**src/rtl/wb_regfile_commit.sv**
```systemverilog
// Writeback stage and architectural register file: selects the writeback value,
// commits it, and serves two bypassed read ports for ID.
module wb_regfile_commit #(
  parameter int DATA_W = 32,
  parameter int CNT_W  = 32
) (
  input  logic              CLK,
  input  logic              RESET,
  input  logic [2:0]        M_WB,
  input  logic [5:0]        WB_Opcode,
  input  logic [DATA_W-1:0] WB_ALU_RESULT,
  input  logic [DATA_W-1:0] WB_RD_Data,
  input  logic [4:0]        WB_RD,
  input  logic [DATA_W-1:0] WB_PC_4,
  input  logic [4:0]        RS_ADDR,
  input  logic [4:0]        RT_ADDR,
  output logic [DATA_W-1:0] RS_DATA,
  output logic [DATA_W-1:0] RT_DATA,
  output logic              WB_WE,
  output logic [4:0]        WB_WADDR,
  output logic [DATA_W-1:0] WB_WDATA,
  output logic              MISALIGN_ERR,
  output logic [CNT_W-1:0]  COMMIT_CNT
);
  localparam logic [5:0] OP_LB  = 6'h20;
  localparam logic [5:0] OP_LH  = 6'h21;
  localparam logic [5:0] OP_LW  = 6'h23;
  localparam logic [5:0] OP_LBU = 6'h24;
  localparam logic [5:0] OP_LHU = 6'h25;

  logic              reg_write, mem_to_reg, link;
  logic [1:0]        off;
  logic [7:0]        ld_byte;
  logic [15:0]       ld_half;
  logic [DATA_W-1:0] ld_data;
  logic              mis_raw, misaligned;
  logic [DATA_W-1:0] regs [32];

  assign {reg_write, mem_to_reg, link} = M_WB;
  assign off = WB_ALU_RESULT[1:0];

  // Big-endian lanes: offset 0 is the most significant byte.
  always_comb begin
    ld_byte = WB_RD_Data[31:24];
    case (off)
      2'd1:    ld_byte = WB_RD_Data[23:16];
      2'd2:    ld_byte = WB_RD_Data[15:8];
      2'd3:    ld_byte = WB_RD_Data[7:0];
      default: ld_byte = WB_RD_Data[31:24];
    endcase
    ld_half = off[1] ? WB_RD_Data[15:0] : WB_RD_Data[31:16];
    ld_data = WB_RD_Data;
    mis_raw = 1'b0;
    case (WB_Opcode)
      OP_LB:  ld_data = {{(DATA_W-8){ld_byte[7]}}, ld_byte};
      OP_LBU: ld_data = {{(DATA_W-8){1'b0}}, ld_byte};
      OP_LH:  begin ld_data = {{(DATA_W-16){ld_half[15]}}, ld_half}; mis_raw = off[0]; end
      OP_LHU: begin ld_data = {{(DATA_W-16){1'b0}}, ld_half}; mis_raw = off[0]; end
      OP_LW:  mis_raw = (off != 2'd0);
      default: ld_data = WB_RD_Data;
    endcase
    misaligned = mem_to_reg & mis_raw;
  end

  assign WB_WDATA = link ? WB_PC_4 : (mem_to_reg ? ld_data : WB_ALU_RESULT);
  assign WB_WE    = RESET & reg_write & (WB_RD != 5'd0) & ~misaligned;
  assign WB_WADDR = WB_RD;

  // regs[0] is never written (WB_WE excludes $0), so it stays zero.
  always_ff @(posedge CLK or negedge RESET) begin
    if (!RESET) begin
      for (int i = 0; i < 32; i++) regs[i] <= '0;
      COMMIT_CNT   <= '0;
      MISALIGN_ERR <= 1'b0;
    end else begin
      if (WB_WE) begin
        regs[WB_RD] <= WB_WDATA;
        COMMIT_CNT  <= COMMIT_CNT + 1'b1;
      end
      if (reg_write & misaligned) MISALIGN_ERR <= 1'b1;
    end
  end

  logic [1:0][4:0]        raddr;
  logic [1:0][DATA_W-1:0] rdata;
  assign raddr = {RT_ADDR, RS_ADDR};

  for (genvar p = 0; p < 2; p++) begin : g_rd
    assign rdata[p] = (raddr[p] == 5'd0)               ? '0 :
                      (WB_WE && raddr[p] == WB_WADDR)  ? WB_WDATA :
                                                         regs[raddr[p]];
  end

  assign RS_DATA = rdata[0];
  assign RT_DATA = rdata[1];
endmodule

```
**config.mk**
```make
export PLATFORM = ihp-sg13g2
export DESIGN_NAME = wb_regfile_commit
export DESIGN_NICKNAME = d
export VERILOG_FILES = /design/src/rtl/wb_regfile_commit.sv
export SDC_FILE = /design/constraint.sdc
export NUM_CORES = 2
export LEC_CHECK = 0
export ABC_AREA = 1
export ABC_CLOCK_PERIOD_IN_PS = 1600
export BUFFER_PORTS_ARGS = -buffer_cell sg13g2_buf_2
export CAP_MARGIN = 30
export CORE_ASPECT_RATIO = 1.2
export CORE_UTILIZATION = 39
export CTS_CLUSTER_SIZE = 4
export DETAILED_ROUTE_END_ITERATION = 10
export PLACE_DENSITY = 0.59
export SLEW_MARGIN = 20
export SYNTH_ARGS = -nofsm -noshare
export SYNTH_HDL_FRONTEND = slang
export SYNTH_SLANG_ARGS = --single-unit
```
**constraint.sdc**
```tcl
create_clock -name CLK -period 1.6 [get_ports CLK]
set_input_delay 0.16 -clock CLK [delete_from_list [all_inputs] [get_ports CLK]]
set_output_delay 0.16 -clock CLK [all_outputs]
set_load 0.005 [all_outputs]
```
### Word-level counts from Yosys, hierarchy flattened

Cells that the tools add are included.

| word-level totals | value |
|---|---|
| flip-flop bits (word level) | 1,057 |

| operators by class | value |
|---|---|
| add/sub/neg operators | 1 |
| $lt $le $gt $ge | 4 |
| equality and inequality tests | 10 |
| mux-type cells | 19 |
| bitwise gates (word level) | 9 |
| reductions and logical operators | 8 |

Operators by type and width:

| kind | number |
|---|---|
| bitwise mux 1024 bit | 1 |
| 2-to-1 mux 32 bit | 11 |
| binary-select mux 32 bit (select 5 bit) | 2 |
| demux 32 bit (select 5 bit) | 1 |
| case mux 32 bit (4 select lines) | 1 |
| adder 32 x 1 -> 32 bit, second input constant | 1 |
| equality test 6 bit, second input constant | 5 |
| case mux 8 bit (3 select lines) | 1 |
| >= comparator 6 bit, second input constant | 3 |
| NOT 5 -> 6 bit | 3 |
| 2-to-1 mux 16 bit | 1 |
| equality test 5 bit | 2 |
| zero test 5 bit | 2 |
| less-than comparator 6 x 1 -> 1 bit, second input constant | 1 |
| AND 1 bit | 5 |
| nonzero test 5 bit | 1 |
| equality test 2 bit, second input constant | 2 |
| logical AND 1 bit | 3 |
| equality test 2 x 1 -> 1 bit, second input constant | 1 |
| case mux 1 bit (2 select lines) | 1 |
| nonzero test 2 bit | 1 |
| OR reduction 2 bit | 1 |
| NOT 1 bit | 1 |

### Logic depth before layout (Yosys ltp)

| logic depth | value |
|---|---|
| depth after elaboration | 9 |
| gate-level depth with buffers | 19 |
| mapped depth without buffers | 13 |

### Worst setup path after synthesis

Ideal clock, no wire load.

| path | value |
|---|---|
| path type | input to output |
| from | input port WB_Opcode[5] |
| to | output port RT_DATA[16] |
| arrival time | 1.478 ns |
| data required time | 1.440 ns |
| setup slack | -0.038 ns |
| cell stages on the path | 19 |
| cell sequence | inv_1 nor3_2 nand2b_1 buf_4 nor3_2 buf_4 nand2b_2 nand2_1 a21oi_2 buf_8 and2_1 buf_4 o21ai_1 nand3_1 o21ai_1 buf_8 buf_8 nand2_1 o21ai_1 |

| on the way | value |
|---|---|
| cells in the longest elaborated chain, start to end | 9 |
| elaborated cells on any way between the ends | 16 |
| those cells by class | 5 x eq/ne; 6 x mux; 3 x bitwise; 2 x reduce/logical |

RTL lines:

| element | line | source |
|---|---|---|
| start: declaration | 10 | `input logic [5:0] WB_Opcode,` |
| equality test 6 bit | 54 | `case (WB_Opcode)` |
| OR reduction 2 bit (no source line) | n/a |  |
| case mux 1 bit (2 select lines) | 54 |  |
| AND 1 bit | 62 | `misaligned = mem_to_reg & mis_raw;` |
| NOT 1 bit | 66 | `assign WB_WE = RESET & reg_write & (WB_RD != 5'd0) & ~misaligned;` |
| AND 1 bit | 66 |  |
| logical AND 1 bit | 90 | `(WB_WE && raddr[p] == WB_WADDR) ? WB_WDATA :` |
| 2-to-1 mux 32 bit * | 90 |  |
| 2-to-1 mux 32 bit * | 89 | `assign rdata[p] = (raddr[p] == 5'd0) ? '0 :` |
| end: declaration | 18 | `output logic [DATA_W-1:0] RT_DATA,` |

Every way passes the cells marked *; elsewhere a longest branch is shown, timed or not.

### Worst setup path after layout

| path | value |
|---|---|
| from | input port RT_ADDR[0] |
| to | output port RT_DATA[6] |

| on the way | value |
|---|---|
| cells in the longest elaborated chain, start to end | 6 |
| elaborated cells on any way between the ends | 9 |
| those cells by class | 1 x eq/ne; 5 x mux; 1 x bitwise; 2 x reduce/logical |

RTL lines:

| element | line | source |
|---|---|---|
| start: declaration | 16 | `input logic [4:0] RT_ADDR,` |
| NOT 5 -> 6 bit (implied by the code) | 91 | `regs[raddr[p]];` |
| binary-select mux 32 bit (select 5 bit) | 91 |  |
| 2-to-1 mux 32 bit (implied by the code) (2 in series) | 91 |  |
| 2-to-1 mux 32 bit | 90 |  |
| 2-to-1 mux 32 bit * | 89 |  |

Every way passes the cells marked *; elsewhere a longest branch is shown, timed or not. The select of a mux whose other input is x is not followed.

==> Flow_metrics.wiki <==
{| class="wikitable"
! Metric !! Value
|-
| Outcome || complete, but fails checks
|-
| Failing checks || fanout limit, setup timing
|-
| Max transition margin || 84.1%
|-
| Net count, final || 9357
|-
| Proportion of netlist area held by the largest area contributor || 47.5%
|-
| Non-Filler Cell Area, Final || 147000 µm²
|-
| IO Count || 257
|-
| Bufs on Longest Clock Path || 4
|-
| Clock buffer count from CTS || 338
|-
| Skew-Pair Late Insertion Delay || 0.44 ns
|-
| Post-placement cell area || 126000 µm²
|-
| TritonCTS clock tree || done
|-
| Final hold violations || 0
|-
| Critical Path Source Type || primary input
|-
| Final setup viols || 491
|-
| Worst Max-Slew Pin Slew || 0.399 ns
|-
| DR vias/cell || 7.22
|-
| YS warnings || 1
|-
| Largest stage delay, worst path || 0.31 ns
|-
| Die Area || 309000 µm²
|-
| Worst Setup Slack, final || -0.461 ns
|-
| Top cell type by total area after synthesis || dfrbpq_1
|-
| Post-route fraction of the period consumed by the critical path || 129%
|-
| Synthesized area || 106000 µm²
|-
| Register bit total from synthesis || 1025
|-
| TritonCTS sink count || 1025
|-
| Max Cap Violations || 0
|-
| First-pass GRT wire length || 532 mm
|-
| Detailed-route wire length || 384 mm
|-
| RSZ-0062 raised after global routing || yes
|-
| Crit Path Max Fanout || 8
|-
| Area growth from synthesis to layout || 39.4%
|-
| Detailed placement HPWL || 297 mm
|-
| Critical Path End Type || output pin
|-
| Post-detailed-route count of antenna-violating nets || 0
|-
| Setup clock skew after layout || 0.00317 ns
|-
| Mean cell area of the mapped netlist || 14.3 µm²
|-
| Fin cells || 9239
|-
| Syn Nets || 7523
|-
| Horizontal extent of the die || 510 µm
|-
| Tapcells inserted || 0
|-
| Pins Over Slew Limit || 0
|-
| Standard cell with the maximum stage delay on the critical path || a221oi_1
|-
| Initial core utilization || 39.3%
|-
| Vias || 66700
|-
| Placed cell count || 8762
|-
| Number of DRC violations after detailed-routing iteration 0 || 6280
|-
| Routing usage on Metal2 || 35.0%
|-
| Number of antenna violations at the first check in global routing || 3
|-
| Pin count of the biggest net entering global routing || 17
|-
| Total track usage || 15.4%
|-
| Final routed wire length divided by cell count || 41.6 µm
|-
| Switching power total || 20.9 mW
|-
| Via count of the first global-routing pass || 62000
|-
| Metal4 demand-to-capacity share in global routing || 2.40%
|-
| Library cell used as clock root buffer || buf_16
|-
| Routability congestion estimate || 0.587
|-
| Highest attainable clock frequency || 485 MHz
|-
| Switching share of power || 21.3%
|-
| Largest vdd supply drop || 55.9 mV
|-
| Data arrival time of the critical path || 1.90 ns
|-
| Register area share after synthesis || 47.5%
|-
| Reg power frac || 44.4%
|-
| Crit path required time || 1.44 ns
|-
| Drt first pass iters || 5
|-
| Class of the tightest hold or removal check || in -> reg
|-
| Cell mode on critical path || buf_8
|-
| Port bufs || 256
|-
| Leakage component of the power || 9050 nW
|-
| Core region area || 269000 µm²
|-
| Layout cell share with drive strength beyond 1 || 21.4%
|-
| Worst reg2reg setup slack || 0.12 ns
|-
| Synth top area cells || dfrbpq_1 47%, a21oi_1 14%, nor2_1 7.1%
|-
| Global route hottest layer || Metal2
|-
| Max H-tree Level || 6
|-
| Height of the die || 606 µm
|-
| Synthesized instance count || 7401
|-
| Total power per unit cell area || 665 nW/µm²
|-
| Minimum period implied by the final worst setup slack || 2.06 ns
|-
| Clock Power Share || 43.3%
|-
| DRC violations left || 0
|-
| Number of rows created at floorplan || 150
|-
| Number of max-fanout violations in the final report || 1
|-
| Number of distinct standard cells referenced by the synthesized netlist || 37
|-
| Clk pin slew, worst setup/hold paths || 0.02 ns
|-
| Setup CP Type || in -> out
|-
| Total grt overflow || 0
|-
| Metal3 layer usage reported by global route || 25.0%
|-
| Combinational group share of total power || 12.3%
|-
| Crit path cell chain || buf_8 > inv_2 > buf_8 > buf_16 > buf_8 > buf_2 > a21oi_1 > o21ai_1 > nand3_1 > nand3_1 > o21ai_1 > a221oi_1 > buf_4 > a21oi_2 > buf_2
|-
| Design internal power || 77.1 mW
|}
==> metrics by stage <==
step	util (%)	setup TNS (ns)	hold slack, ns	power, mW	worst slack (ns)
CTS	53.5	-36.94	0.0539	96.9	-0.584
floorplan	-	-0.746	0.257	48.9	-0.0384
global placement	46.8	-434.84	0.271	54.1	-0.951
detailed placement	46.8	-475.27	0.278	54.4	-0.909
finish	54.8	-62.20	0.145	98.0	-0.461
global route	54.8	-84.70	0.0429	100	-0.606
==> state kept, by name, indices dropped and copies added, names as in the netlist <==
| signal | cells |
|---|---|
| regs | 992 |
| COMMIT_CNT | 32 |
| MISALIGN_ERR | 1 |
==> synthesized netlist by cell type (all sizes together) <==
master	instances
dfrbpq	1025
a21oi	1666
and2	13
nor2b	20
buf	799
nand3	240
nand4	41
o21ai	816
a221oi	121
or4	4
nand2	389
mux2	66
inv	593
xor2	14
a22oi	315
nand3b	10
and3	13
nor3	93
or2	1
nand2b	39
nor4	14
or3	3
xnor2	17
nor2	1033
a21o	56
==> power by group through the flow <==
stage / logic (mW) / clock network [mW] / registers [mW]
2_1_floorplan: 6.21 / 0 / 42.7
3_3_place_gp: 10.6 / 0 / 43.5
3_5_place_dp: 10.9 / 0 / 43.5
4_1_cts: 11.3 / 42.2 / 43.4
5_1_grt: 13.1 / 43.5 / 43.8
6_report: 12.1 / 42.4 / 43.5
==> cells in the final DEF (no fill, tap or decap), types with 2 or more instances in the layout <==
master	n
a22oi_1	315
a21oi_2	88
a21oi_1	1578
buf_4	137
and3_1	13
inv_1	542
nor4_1	7
nor4_2	7
o21ai_1	816
a221oi_1	121
nand2_1	359
inv_8	12
nand4_1	41
nand3_1	240
and2_1	12
mux2_1	66
dfrbpq_2	16
inv_2	26
buf_1	896
xor2_1	14
buf_16	481
buf_8	495
nand2_2	30
buf_2	624
or3_1	3
nor3_1	79
nor3_2	14
nor2_1	1009
or4_1	4
nor2_2	24
xnor2_1	17
inv_4	13
nand3b_1	10
dfrbpq_1	1009
inv_16	2
a21o_1	56
nor2b_1	15
nand2b_1	38
nor2b_2	5
==> layer usage <==
| layer | wire, µm | vias to the layer above |
|---|---|---|
| Metal3 | 170000 | 4611 |
| Metal5 | 3240 | - |
| Metal4 | 42300 | 189 |
| Metal1 | - | 30000 |
| Metal2 | 169000 | 31900 |
==> path summary, 6_finish.rpt <==
check | start | endpoint | cells after the start
hold reg to reg | COMMIT_CNT[31] | COMMIT_CNT[31] | 1
setup / recovery | RT_ADDR[0] | RT_DATA[6] | 15
min in group asynchronous | RESET | regs[387] | 3
max in group asynchronous | RESET | regs[443] | 8
hold / removal | WB_PC_4[2] | regs[962] | 4
setup reg to reg | COMMIT_CNT[2] | COMMIT_CNT[19] | 10
==> critical path, delay by kind of cell <==
family | cells | cell delay [ns]
buffers and inverters | 8 | 0.87
AOI/OAI and AO/OA | 5 | 0.65
and+or+nand+nor | 2 | 0.20
==> logic make-up (layout without fill, tap and decap cells) <==
family	after synthesis	count (layout)	share of synthesized area, %
other	0	1	0
flip-flops	1025	1025	47.5
AO/OA/AOI/OAI	2974	2974	26.9
multiplexers	66	66	1.13
XOR/XNOR	31	31	0.425
buffers and inverters	1392	3229	9.83
AND/OR/NAND/NOR	1913	1913	14.3
==> timing repair <==
item                       4_1_cts  5_1_grt
hold endpoints to repair         1        0
pin swaps                       71      129
setup buffers                   88      108
hold buffers                     1        0
resized for setup              291      393
setup endpoints to repair      107      569
==> area by class of cell <==
cell class	instances	area, µm²
flip-flops and latches	1025	50200
inverters	593	3550
clock inverters	2	12.7
fillers	14500	122000
diodes	1	5.44
repair buffers	2293	32200
multi-input cells	4984	45900
clock buffers	341	15500
Note: power is estimated with default switching activity, not from simulation.
